File: src/rtl/timer_pkg.sv
// Shared Timer definitions: edge-select codes, common widths and the edge
// qualification rule used by the event input conditioning stage.
package timer_pkg;

    localparam int TIMER_CNT_W  = 32;
    localparam int TIMER_PSC_W  = 8;
    localparam int TIMER_FILT_W = 4;

    typedef enum logic [1:0] {
        EDGE_RISING  = 2'b00,
        EDGE_FALLING = 2'b01,
        EDGE_BOTH    = 2'b10,
        EDGE_NONE    = 2'b11
    } edge_sel_e;

    // new_level is the level the filter is about to adopt: 1 means a rising edge.
    function automatic logic edge_qualifies(input edge_sel_e sel, input logic new_level);
        logic q;
        q = 1'b0;
        case (sel)
            EDGE_RISING:  q = new_level;
            EDGE_FALLING: q = ~new_level;
            EDGE_BOTH:    q = 1'b1;
            default:      q = 1'b0;
        endcase
        return q;
    endfunction

endpackage

File: src/rtl/timer_input_filter.sv
// Synchroniser plus digital glitch filter for the Timer event pin. o_Change is
// high in the cycle the filtered level is about to flip to o_NewLevel.
module timer_input_filter #(
    parameter int SYNC_STAGES  = 2,
    parameter int FILTER_DEPTH = 4
) (
    input  logic                    i_clk,
    input  logic                    i_rst,
    input  logic                    i_Enable,
    input  logic                    i_EventIn,
    input  logic [FILTER_DEPTH-1:0] i_FilterLen,
    output logic                    o_Level,
    output logic                    o_Change,
    output logic                    o_NewLevel
);

    logic [SYNC_STAGES-1:0]  r_sync;
    logic                    r_level;
    logic [FILTER_DEPTH-1:0] r_cnt;
    logic                    w_s;
    logic                    w_change;

    assign w_s      = r_sync[SYNC_STAGES-1];
    assign w_change = i_Enable && (w_s != r_level) && (r_cnt == i_FilterLen);

    always_ff @(posedge i_clk or posedge i_rst) begin
        if (i_rst) begin
            r_sync <= '0;
        end else begin
            r_sync <= {r_sync[SYNC_STAGES-2:0], i_EventIn};
        end
    end

    // While disabled the level shadows the sample so re-enabling never fakes an edge.
    always_ff @(posedge i_clk or posedge i_rst) begin
        if (i_rst) begin
            r_level <= 1'b0;
            r_cnt   <= '0;
        end else if (!i_Enable) begin
            r_level <= w_s;
            r_cnt   <= '0;
        end else if (w_s == r_level) begin
            r_cnt   <= '0;
        end else if (w_change) begin
            r_level <= w_s;
            r_cnt   <= '0;
        end else begin
            r_cnt   <= r_cnt + 1'b1;
        end
    end

    assign o_Level    = r_level;
    assign o_Change   = w_change;
    assign o_NewLevel = w_s;

endmodule

File: src/rtl/timer_event_input.sv
// Timer event input stage: filtered pin -> edge select -> prescaler -> one-cycle
// event strobe, with a timestamp capture register read and acknowledged by software.
module timer_event_input
    import timer_pkg::*;
#(
    parameter int SYNC_STAGES  = 2,
    parameter int FILTER_DEPTH = TIMER_FILT_W,
    parameter int PSC_DEPTH    = TIMER_PSC_W,
    parameter int TS_DEPTH     = TIMER_CNT_W
) (
    input  logic                    i_clk,
    input  logic                    i_rst,
    input  logic                    i_Enable,
    input  logic                    i_EventIn,
    input  logic [1:0]              i_Edge,
    input  logic [FILTER_DEPTH-1:0] i_FilterLen,
    input  logic [PSC_DEPTH-1:0]    i_Prescale,
    input  logic [TS_DEPTH-1:0]     i_Timestamp,
    input  logic                    i_CaptureAck,
    output logic                    o_EventLevel,
    output logic                    o_EventPulse,
    output logic [TS_DEPTH-1:0]     o_Capture,
    output logic                    o_CaptureValid,
    output logic                    o_CaptureOverrun
);

    logic                 w_change;
    logic                 w_new_level;
    logic                 w_qual;
    logic [PSC_DEPTH-1:0] r_psc;
    logic                 r_pulse;
    logic [TS_DEPTH-1:0]  r_ts;
    logic [TS_DEPTH-1:0]  r_capture;
    logic                 r_valid;
    logic                 r_overrun;

    timer_input_filter #(
        .SYNC_STAGES  (SYNC_STAGES),
        .FILTER_DEPTH (FILTER_DEPTH)
    ) u_filter (
        .i_clk       (i_clk),
        .i_rst       (i_rst),
        .i_Enable    (i_Enable),
        .i_EventIn   (i_EventIn),
        .i_FilterLen (i_FilterLen),
        .o_Level     (o_EventLevel),
        .o_Change    (w_change),
        .o_NewLevel  (w_new_level)
    );

    assign w_qual = w_change && edge_qualifies(edge_sel_e'(i_Edge), w_new_level);

    // >= lets a lowered prescale fire on the very next qualifying edge.
    always_ff @(posedge i_clk or posedge i_rst) begin
        if (i_rst) begin
            r_psc   <= '0;
            r_pulse <= 1'b0;
            r_ts    <= '0;
        end else if (!i_Enable) begin
            r_psc   <= '0;
            r_pulse <= 1'b0;
        end else begin
            r_pulse <= 1'b0;
            if (w_qual) begin
                if (r_psc >= i_Prescale) begin
                    r_pulse <= 1'b1;
                    r_psc   <= '0;
                    r_ts    <= i_Timestamp;
                end else begin
                    r_psc   <= r_psc + 1'b1;
                end
            end
        end
    end

    // Capture handshake: o_CaptureValid holds until a one-cycle i_CaptureAck;
    // an ack coinciding with a new event hands the slot straight to that event.
    always_ff @(posedge i_clk or posedge i_rst) begin
        if (i_rst) begin
            r_capture <= '0;
            r_valid   <= 1'b0;
            r_overrun <= 1'b0;
        end else if (r_pulse) begin
            if (!r_valid || i_CaptureAck) begin
                r_capture <= r_ts;
                r_valid   <= 1'b1;
            end else begin
                r_overrun <= 1'b1;
            end
        end else if (i_CaptureAck) begin
            r_valid   <= 1'b0;
            r_overrun <= 1'b0;
        end
    end

    assign o_EventPulse     = r_pulse;
    assign o_Capture        = r_capture;
    assign o_CaptureValid   = r_valid;
    assign o_CaptureOverrun = r_overrun;

endmodule
File: config.mk
export PLATFORM = asap7
export DESIGN_NAME = timer_event_input
export DESIGN_NICKNAME = d
export VERILOG_FILES = /design/src/rtl/timer_pkg.sv /design/src/rtl/timer_input_filter.sv /design/src/rtl/timer_event_input.sv
export SDC_FILE = /design/constraint.sdc
export NUM_CORES = 1
export LEC_CHECK = 0
export CAP_MARGIN = 40
export CELL_PAD_IN_SITES_DETAIL_PLACEMENT = 0
export CELL_PAD_IN_SITES_GLOBAL_PLACEMENT = 1
export CORE_MARGIN = 1
export CORE_UTILIZATION = 50
export CORNER = BC
export DETAILED_ROUTE_END_ITERATION = 10
export DONT_BUFFER_PORTS = 1
export GPL_TIMING_DRIVEN = 0
export PLACE_DENSITY_LB_ADDON = 0.2
export SLEW_MARGIN = 15
export SYNTH_ARGS = -nofsm -noshare
export SYNTH_HDL_FRONTEND = slang
export SYNTH_SLANG_ARGS = --single-unit
File: constraint.sdc
# times in ps, capacitances in fF
create_clock -name i_clk -period 280 [get_ports i_clk]
set_clock_uncertainty 10 [all_clocks]
set_input_delay 28 -clock i_clk [delete_from_list [all_inputs] [get_ports i_clk]]
set_output_delay 28 -clock i_clk [all_outputs]
set_load 3 [all_outputs]
# Word level (Yosys, flattened, before mapping)
# Index checks and enable logic that the tools add are counted.
# classes
n_addsub	2
n_mux	18
n_bitwise	1
reduce_logical	12
n_lt_le_gt_ge	1
eq_ne	10
# ops
cell	count
8-bit two-way mux	3
4-bit two-way mux	3
1-bit two-way mux	11
8-bit by 1-bit adder with 8-bit output (second input constant)	1
8-bit >= comparator	1
2-bit AND reduction	4
2-bit by 1-bit inequality test with 1-bit output (second input constant)	3
4-bit by 1-bit adder with 4-bit output (second input constant)	1
4-bit equality test	1
2-bit inequality test (second input constant)	2
1-bit logical AND	3
1-bit case mux with 3 select lines	1
3-bit AND reduction	1
2-bit by 1-bit equality test with 1-bit output (second input constant)	1
2-bit equality test (second input constant)	1
2-bit logical NOT	1
2-bit nonzero test	1
1-bit equality test	1
1-bit logical NOT	1
1-bit logical OR	1
1-bit inequality test	1
1-bit inverter	1
# totals
elab_cells	53
out_inout_bits	36
reg_bits	82

# Logic depth before layout (Yosys ltp)
# Gate-level depths: netlist (run 1).
# logic_depth
depth_word	6
mapped_depth	8
depth_no_buf	6

# Cells and area by module
# From an unflattened synthesis (run 1), not the netlist that was laid out.
# hier_totals
cells_unflattened	388
hier_area_um2	58.918
# by_module_without_submodules
mod	cells_each	seq_area_each_um2	area_each_um2	instances
timer_event_input	356	28.431	53.669	1
timer_input_filter	32	2.654	5.249	1

# Worst setup path after synthesis (run 1)
# No wires, ideal clock.
# synth_timing
path_type	reg-to-reg
from	register r_psc[4]
to	register r_ts[10]
path_stages_with_launch	9
t_arrival_ps	208.0
n_path_buf	2
synth_period_minus_slack_ps	232.7
setup_slack_ps	47.3
setup_time_ps	14.6
path_cell_list	DFFASRHQNx1 -> OA22x2 -> OR4x1 -> OA211x2 -> BUFx3 -> AO21x2 -> INVx5 -> BUFx6f -> OA21x2
# synth_between
elab_chain_cells	2
# synth_rtl
element	line	source
from (decl)	timer_event_input.sv:30	logic [PSC_DEPTH-1:0] r_psc;
from (signal assigned)	timer_event_input.sv:70	r_psc <= r_psc + 1'b1;
8-bit >= comparator	timer_event_input.sv:65	if (r_psc >= i_Prescale) begin
3-bit AND reduction (no source line)	n/a	
to (signal assigned)	timer_event_input.sv:68	r_ts <= i_Timestamp;
to (decl)	timer_event_input.sv:32	logic [TS_DEPTH-1:0] r_ts;
# No other way between the ends.
# A chain may end at the register's enable or synchronous reset.

# Worst setup path after layout (run 1)
# layout_timing
from	register u_filter.r_cnt[0]
to	register r_ts[14]
# layout_between
elab_chain_cells	4
# layout_rtl
element	line	source
from (decl)	timer_input_filter.sv:19	logic [FILTER_DEPTH-1:0] r_cnt;
from (signal assigned)	timer_input_filter.sv:48	r_cnt <= r_cnt + 1'b1;
4-bit equality test	timer_input_filter.sv:24	assign w_change = i_Enable && (w_s != r_level) && (r_cnt == i_FilterLen);
1-bit logical AND	timer_input_filter.sv:24	
1-bit logical AND	timer_event_input.sv:51	assign w_qual = w_change && edge_qualifies(edge_sel_e'(i_Edge), w_new_level);
3-bit AND reduction (no source line)	n/a	
# No other way between the ends.

==> impl_metrics.yaml, run 1 <==
yosys:
  syn_area_sq_um: 62.2
  ys.warnings.count: 1
  yosysSeqAreaShare_pct: 49.9
  syn_area_per_cell_sq_um: 0.160
  synth_seq_cells: 82
  syn_inst: 389
  async_reset_ff_share_pct: 100
  ys_types: 32
  yosys_most_used_dff: "DFFASRHQNx1"
layout:
  diodes: 0
  register_area_sq_um: 31.1
  fin_area_sq_um: 76.9
  multiInputGateArea_sq_um: 25.4
  final_nets: 616
  final_layout_size_suffix_gt1_share_pct: 43.7
  fillCellCount: 659
  area_growth_syn_to_layout_pct: 23.5
timing:
  fmax_mhz: 3910
  fin_setup_tns_ps: 0
  fin_ws_ps: 24.6
  setup_viol: 0
  final_max_slew_viol_count: 0
  rsz0062_at_grt: "no"
  max_slew.worst_pin.slew_ps: 108
  slew_headroom_pct: 66.1
  timing.hold.ws_ps: 2.42
  finalCritPeriodShare_pct: 91.2
  finalHoldViolCount: 0
  min_period_ps: 255
pwr:
  pwr-share-seq_pct: 41.1
  p_comb_share_pct: 13.5
  total_power_w: 0.000736
  switchingPower_w: 0.000218
  p_leak_nw: 39.3
  vdd_drop_max_mv: 5.77
  netSwitchingFraction_pct: 29.7
  power.density_nw_per_um2: 9580
  clkPwrFrac_pct: 45.5
  p_int_w: 0.000518
floorplan:
  die_area_sq_um: 173
  start_util_pct: 50.5
  rows: 41
  ioPinCount: 87
  die_x_um: 13.2
  coreArea_sq_um: 123
  die_y_um: 13.2
clocking:
  cts_sinks: 82
  clock_latency_ps: 48
  cts_max_level: 3
  post_cts_resized: 0
  path_clk_slew_ps: 19
  clk_path_buf_depth: 2
  cts_made_buffers: 9
  cts_tree: "done"
  root_buffer: "BUFx4"
critical_path:
  crit_required_ps: 304
  worstSetupEndpointType: "flip-flop"
  critPathMaxStageDelay_ps: 60
  arrival_ps: 279
  crit_fanout: 10
  path_class: "reg2reg"
  critical_path.top_delay_family: "compound AO/OA/AOI/OAI gates"
  critPathBufInv: 2
  start_kind: "flip-flop"
  cp_slowest_cell: "DFFASRHQNx1"
  crit_chain: "XNOR2x1 > OR4x1 > AO211x2 > AO21x2 > INVx5 > BUFx6f > OA21x2"
placement:
  place.gp.congestion: 0.504
  hpwl_um: 816
  portBuffers: 0
  post_dp_cell_area_sq_um: 68.8
  pre_cts_ws_ps: 30.1
routing:
  vias_per_cell: 6.34
  wire_per_inst_um: 1.80
  drt-initial-drc-count: 81
  routed_wl_mm: 1.17
  drc_errors: 0
  drt_first_pass_iters: 2
  dr_total_vias: 4132
  ant_nets: 0
outcome:
  status: "finished clean"
grt:
  grt_pass1_wl_mm: 1.89
  gr-total-overflow: 0
  grt_pass1_vias: 3993
  grt_start_max_net_pins: 33
  track_usage_pct: 8.51
flow_run:
  maxCapViolations: 0
hold_path:
  hp-class: "in2reg"
state kept, by name, indices dropped and copies added (netlist names):
register / flops
r_psc: 8
o_CaptureValid: 1
o_EventPulse: 1
u_filter.r_sync: 2
u_filter.o_Level: 1
o_CaptureOverrun: 1
r_ts: 32
o_Capture: 32
u_filter.r_cnt: 4
layout by cell type, fill, tap and decap left out, types with 7 or more instances in the layout:
cell type	count
BUFx2	105
DFFASRHQNx1	82
TIEHIx1	82
INVx1	76
OA21x2	65
OR3x1	36
AO211x2	34
BUFx4	9
XNOR2x1	7
AND3x1	7
tightest hold or removal path, cell delays in order:
cell,delay (ps)
BUFx2,11
AO211x2,13
BUFx2,12
OA21x2,11
through the flow:
stage,util (%),std cells
finish,62.4,652
global route,62.4,652
CTS,62.3,649
detailed placement,55.9,554
global placement,55.4,552
floorplan,-,470
power groups by stage:
stage / clock network [W] / registers [W] / logic, W
6_report: 0.000335 / 0.000302 / 0.0000993
4_1_cts: 0.000339 / 0.000302 / 0.0000987
3_5_place_dp: 0 / 0.000311 / 0.0000823
2_1_floorplan: 0 / 0.000310 / 0.0000722
5_1_grt: 0.000351 / 0.000303 / 0.000105
3_3_place_gp: 0 / 0.000311 / 0.0000777
path summary, 6_finish.rpt:
kind,startpoint,end,slack [ps],cells past startpoint
setup / recovery,u_filter.r_cnt[0]$_DFF_PP0_,r_ts[14]$_DFFE_PP0P_,25,7
hold / removal,i_Timestamp[24],r_ts[24]$_DFFE_PP0P_,2,4
setup reg to reg,u_filter.r_cnt[0]$_DFF_PP0_,r_ts[14]$_DFFE_PP0P_,25,7
hold reg to reg,u_filter.r_sync[0]$_DFF_PP0_,u_filter.r_sync[1]$_DFF_PP0_,22,1
max in group asynchronous,i_rst,r_psc[7]$_DFFE_PP0P_,201,5
min in group asynchronous,i_rst,r_ts[0]$_DFFE_PP0P_,8,5
synth_stat cells (all sizes together), types with 2 or more instances:
library cell,number,area [sq um]
NOR2,5,0.437
AO21,7,0.627
AND2,4,0.350
OR4,2,0.204
OR2,5,0.437
OA21,65,6.63
AO211,34,7.93
AND4,6,0.612
NAND2,5,0.437
XNOR2,9,1.55
OR3,36,3.15
DFFASRHQN,82,31.1
XOR2,4,0.642
AND3,7,0.612
OAI21,2,0.233
INV,78,3.47
OA211,4,0.467
BUF,26,2.25
routing by layer:
layer	track usage, %	up-vias	part of all wire [%]	wire (um)
M7	0	-	0	0
M6	0	0	0	0
M5	3.72	0	4.8	56
M4	2.98	68	9.3	109
M3	16.6	244	48	557
M2	18.9	2270	38	447
M1	-	1550	-	-
what timing repair did:
item / in CTS / in global routing
endpoints found under the hold margin: 73 / 3
setup buffers: 0 / 0
hold buffers: 79 / 3
logic make-up after synthesis:
kind of cell / count (synthesis) / synth area share (%)
buffers and inverters: 104 / 9.18
xor gates and xnor gates: 13 / 3.51
other: 1 / 0.0703
AOI/OAI and AO/OA: 118 / 27.1
and+or+nand+nor: 71 / 10.2
DFF: 82 / 49.9
final cells by class:
| class | instances | share of cell area (%) |
|---|---|---|
| Sequential cell | 82 | 40.4 |
| Multi-Input combinational cell | 202 | 33.0 |
| Timing Repair Buffer | 84 | 8.61 |
| Tie cell | 82 | 4.66 |
| Inverter | 78 | 4.53 |
| Tap cell | 82 | 3.11 |
| Buffer | 26 | 2.92 |
| Clock buffer | 14 | 2.50 |
| Clock inverter | 2 | 0.209 |
No activity file was read; power rests on OpenSTA's default activity.
==> inputs of run 2 (changes only) <==
- ABC_AREA: not set -> 1
==> impl_metrics.yaml, run 2 <==
outcome:
  status: "finished clean"
placement:
  portBuffers: 0
  hpwl_um: 871
  place.gp.congestion: 0.530
  pre_cts_ws_ps: 45.9
clocking:
  cts_max_level: 3
  cts_tree: "done"
  clock_latency_ps: 48
  clk_path_buf_depth: 2
  path_clk_slew_ps: 18
  cts_sinks: 82
  root_buffer: "BUFx4"
  cts_made_buffers: 9
  postCtsSetupBuffers: 0
timing:
  finalHoldViolCount: 0
  fmax_mhz: 3950
  max_slew.worst_pin.slew_ps: 62.2
  slew_headroom_pct: 80.6
  finalCritPeriodShare_pct: 90.5
  fin_setup_tns_ps: 0
  timing.hold.ws_ps: 2.83
  fin_ws_ps: 26.6
  setup_viol: 0
  final_max_slew_viol_count: 0
  min_period_ps: 253
  rsz0062_at_grt: "no"
layout:
  final_layout_size_suffix_gt1_share_pct: 25.8
  area_growth_syn_to_layout_pct: 24.6
  final_nets: 729
  diodes: 0
  layout_common_cells: "BUFx2, INVx1, DFFASRHQNx1, TIEHIx1, NAND2x1"
  final_common_cell: "BUFx2"
yosys:
  async_reset_ff_share_pct: 100
  yosysTopAreaCell: "DFFASRHQNx1"
  netlist_top_cells_area: "DFFASRHQNx1, NAND3x1, OAI21x1"
  syn_area_per_cell_sq_um: 0.142
  synth_seq_cells: 82
  ys_types: 24
  ys.warnings.count: 1
  syn_inst: 474
  netlist_top_cells_count: "INVx1, DFFASRHQNx1, NAND2x1"
  yosysSeqAreaShare_pct: 46.3
  yosysMostFrequentCell: "INVx1"
  yosys_most_used_dff: "DFFASRHQNx1"
  syn_area_sq_um: 67.1
  yosysTopAreaCellShare_pct: 46.3
floorplan:
  die_area_sq_um: 185
  rows: 42
  die_x_um: 13.6
  start_util_pct: 51.2
  ioPinCount: 87
  die_y_um: 13.6
  coreArea_sq_um: 131
routing:
  drt_first_pass_iters: 3
  wire_per_inst_um: 1.60
  dr_total_vias: 4501
  drc_errors: 0
  drt-initial-drc-count: 122
  ant_nets: 0
  vias_per_cell: 5.87
  routed_wl_mm: 1.22
pwr:
  p_int_w: 0.000499
  vdd_drop_max_mv: 3.54
  p_comb_share_pct: 15.8
  netSwitchingFraction_pct: 31.1
  pwr-share-seq_pct: 43.2
  clkPwrFrac_pct: 41.0
  p_leak_nw: 43.0
  total_power_w: 0.000724
  power.density_nw_per_um2: 8660
  switchingPower_w: 0.000225
critical_path:
  worstSetupEndpointType: "flip-flop"
  arrival_ps: 278
  crit_start: "u_filter.r_sync[1]$_DFF_PP0_"
  r2r-end: "r_ts[25]$_DFFE_PP0P_"
  worstReg2RegStart: "u_filter.r_sync[1]$_DFF_PP0_"
  crit_path_end: "r_ts[25]$_DFFE_PP0P_"
  reg2regPathDepth: 9
  r2r_slack_ps: 27
  crit_required_ps: 304
  start_kind: "flip-flop"
  crit_fanout: 10
  path_class: "reg2reg"
grt:
  grt_pass1_vias: 4589
  grt_start_max_net_pins: 36
  grt_pass1_wl_mm: 2.05
  gr-total-overflow: 0
  track_usage_pct: 8.74
hold_path:
  hp-class: "in2async"
flow_run:
  maxCapViolations: 0
run 2: cell families after synthesis:
group                     share of synthesized area [%]
and+or+nand+nor                                    25.6
AOI/OAI and AO/OA                                  14.6
other                                            0.0652
xor gates and xnor gates                           4.11
DFF                                                46.3
buffers and inverters                              9.37
run 2: critical path: stages, from the launching register on:
cell,delay (ps)
DFFASRHQNx1,60
XNOR2x2,27
NOR2x1,9
NAND2x1,19
NOR2x2,21
INVx2,22
BUFx3,29
OAI21x1,10
NAND2x1,10
BUFx2,13
run 2: how the worst min path moves through the flow:
| stage | from | endpoint | cells past startpoint | slack [ps] |
|---|---|---|---|---|
| after floorplan | i_EventIn | u_filter.r_sync[0]$_DFF_PP0_ | 0 | 8 |
| after global placement | i_EventIn | u_filter.r_sync[0]$_DFF_PP0_ | 0 | 8 |
| after detailed placement | i_EventIn | u_filter.r_sync[0]$_DFF_PP0_ | 0 | 8 |
| after CTS | i_rst | o_Capture[12]$_DFFE_PP0P_ | 4 | 1 |
| after global routing | i_rst | r_ts[12]$_DFFE_PP0P_ | 4 | 0.9 |
| final | i_rst | r_ts[17]$_DFFE_PP0P_ | 4 | 3 |
run 2: power by group through the flow:
stage	sequential (W)	combinational, W	clock (W)
after floorplan	0.000320	0.0000846	0
after global placement	0.000322	0.0000901	0
after detailed placement	0.000321	0.0000948	0
after CTS	0.000313	0.000114	0.000302
after global routing	0.000313	0.000120	0.000314
final	0.000313	0.000114	0.000297
run 2: routing by layer:
| metal | global-route usage [%] | wire length (um) |
|---|---|---|
| M7 | 0 | 0 |
| M6 | 0 | 0 |
| M5 | 3.38 | 53 |
| M4 | 3.03 | 113 |
| M3 | 18.7 | 635 |
| M2 | 17.7 | 422 |
run 2: layout make-up:
type                    count  area [sq um]
plain buffers              24          2.11
clock buffers              15          1.76
clock inverters             1        0.0729
fillers                   743          47.4
inverters                  95          4.18
multi-input cells         272          29.7
flip-flops and latches     82          31.1
well taps                  84          2.45
tie cells                  82          3.59
repair buffers            112          8.66
run 2: metrics by stage:
stage               util (%)  instance area, sq um  instances
floorplan                  -                  70.6        555
global placement        55.8                  73.1        639
detailed placement      56.3                  73.7        641
CTS                     63.8                  83.6        767
global route            63.8                  83.6        767
finish                  63.8                  83.6        767
run 2: timing repair:
action	CTS	global route
resized for setup	0	0
hold buffers	110	0
endpoints found under the hold margin	90	0
==> inputs of run 3 (changes only) <==
- CORE_UTILIZATION: 50 -> 51
==> impl_metrics.yaml, run 3 (synthesized netlist as in run 2, its figures left out) <==
clocking:
  cts_tree: "done"
  root_buffer: "BUFx4"
  post_cts_resized: 0
  path_clk_slew_ps: 19
  cts_sinks: 82
  clock_latency_ps: 48
  clk_path_buf_depth: 2
  cts_made_buffers: 9
  cts_max_level: 3
pwr:
  netSwitchingFraction_pct: 34.2
  p_int_w: 0.000465
  p_leak_nw: 43.0
  vdd_drop_max_mv: 3.07
  clkPwrFrac_pct: 39.7
  pwr-share-seq_pct: 44.1
  p_comb_share_pct: 16.2
  power.density_nw_per_um2: 8470
  switchingPower_w: 0.000242
critical_path:
  crit_fanout: 10
  crit_chain: "XNOR2x2 > NOR2x1 > NAND2x1 > NOR2x2 > INVx2 > BUFx3 > OAI21x1 > NAND2x1 > BUFx2"
  crit_start: "u_filter.r_sync[1]$_DFF_PP0_"
  worstReg2RegStart: "u_filter.r_sync[1]$_DFF_PP0_"
  start_kind: "flip-flop"
  reg2regPathDepth: 9
  critPathMaxStageDelay_ps: 59
  cp_slowest_cell: "DFFASRHQNx1"
  path_class: "reg2reg"
  crit_required_ps: 305
  crit_path_frequent_cell: "NAND2x1"
  arrival_ps: 275
  worstSetupEndpointType: "flip-flop"
layout:
  final_layout_size_suffix_gt1_share_pct: 25.9
  finalNonFillerCells: 768
  final_common_cell: "BUFx2"
  layout_common_cells: "BUFx2, INVx1, DFFASRHQNx1, TIEHIx1, NAND2x1"
  fin_area_sq_um: 83.5
  fillCellCount: 755
  final_nets: 730
  diodes: 0
  area_growth_syn_to_layout_pct: 24.5
timing:
  max_slew.worst_pin.slew_ps: 84.8
  setup_viol: 0
  timing.hold.ws_ps: 2.80
  slew_headroom_pct: 73.5
  fin_setup_tns_ps: 0
  fmax_mhz: 4010
  finalHoldViolCount: 0
  finalCritPeriodShare_pct: 89.0
  rsz0062_at_grt: "no"
  final_max_slew_viol_count: 0
  min_period_ps: 249
floorplan:
  rows: 42
  die_area_sq_um: 181
  ioPinCount: 87
  start_util_pct: 51.9
  die_x_um: 13.5
  die_y_um: 13.5
  coreArea_sq_um: 129
placement:
  dpl.cell_count: 641
  post_dp_cell_area_sq_um: 73.7
  place.gp.congestion: 0.530
  portBuffers: 0
  hpwl_um: 856
outcome:
  status: "finished clean"
grt:
  track_usage_pct: 8.93
  gr-total-overflow: 0
  grt_pass1_wl_mm: 2.06
  grt_start_max_net_pins: 33
  grt_pass1_vias: 4571
routing:
  drc_errors: 0
  routed_wl_mm: 1.22
  ant_nets: 0
  drt-initial-drc-count: 89
  vias_per_cell: 5.82
  wire_per_inst_um: 1.59
  dr_total_vias: 4471
  drt_first_pass_iters: 4
hold_path:
  hp-class: "in2reg"
  hp-start: "i_FilterLen[1]"
  hold_depth: 4
flow_run:
  maxCapViolations: 0
## run 3: changes by cell type in the layout (fill, tap and decap cells not counted)
cell and change:
BUFx12 +1, INVx3 +1, INVx5 +3, BUFx8 -4
## run 3: cell type report
cell class              count  area, sq um  area share (%)
plain buffers              24         2.11            2.53
clock buffers              11         1.22            1.47
clock inverters             5        0.452           0.541
inverters                  95         4.18            5.01
multi-input cells         272         29.7            35.5
flip-flops and latches     82         31.1            37.2
well taps                  84         2.45            2.93
tie cells                  82         3.59            4.29
repair buffers            113         8.73            10.5
## run 3: through the flow
stage	total power (W)	util (%)	worst slack, ps
after global routing	0.000733	64.6	18.2
after CTS	0.000712	64.6	29.8
after global placement	0.000412	56.6	48.7
after detailed placement	0.000416	57.1	47.6
after floorplan	0.000405	-	64.4
final	0.000707	64.6	30.7
## run 3: routing by layer
layer / vias up / GRT usage [%] / wire length (um)
M7: - / 0 / 0
M6: 0 / 0 / 0
M5: 0 / 3.76 / 67
M4: 80 / 2.54 / 100
M3: 221 / 18.9 / 626
M2: 2404 / 18.5 / 428
M1: 1766 / - / -
## run 3: power groups by stage
stage / registers (W) / clock network, W / logic, W
finish: 0.000312 / 0.000281 / 0.000114
global route: 0.000313 / 0.000299 / 0.000121
CTS: 0.000312 / 0.000285 / 0.000114
detailed placement: 0.000321 / 0 / 0.0000948
global placement: 0.000322 / 0 / 0.0000901
floorplan: 0.000320 / 0 / 0.0000846
## run 3: worst paths after layout
kind | endpoint | slack [ps]
worst min register to register | u_filter.r_sync[1]$_DFF_PP0_ | 22
max in group asynchronous | r_ts[7]$_DFFE_PP0P_ | 207
worst max-delay path | r_ts[11]$_DFFE_PP0P_ | 31
worst max register to register | r_ts[11]$_DFFE_PP0P_ | 31
worst min-delay path | u_filter.r_cnt[0]$_DFF_PP0_ | 3
min in group asynchronous | r_psc[6]$_DFFE_PP0P_ | 11
## run 3: repair_timing
| action | in CTS | in global routing |
|---|---|---|
| hold endpoints to repair | 72 | 1 |
| setup buffers | 0 | 0 |
| hold buffers | 110 | 1 |
## run 3: worst max-delay path: cells and delay by family, from the launching register on
kind | cells | cell delay, ps
AO/OA/AOI/OAI | 1 | 11
XOR/XNOR | 1 | 26
buffers and inverters | 3 | 65
flip-flops | 1 | 59
AND/OR/NAND/NOR | 4 | 60
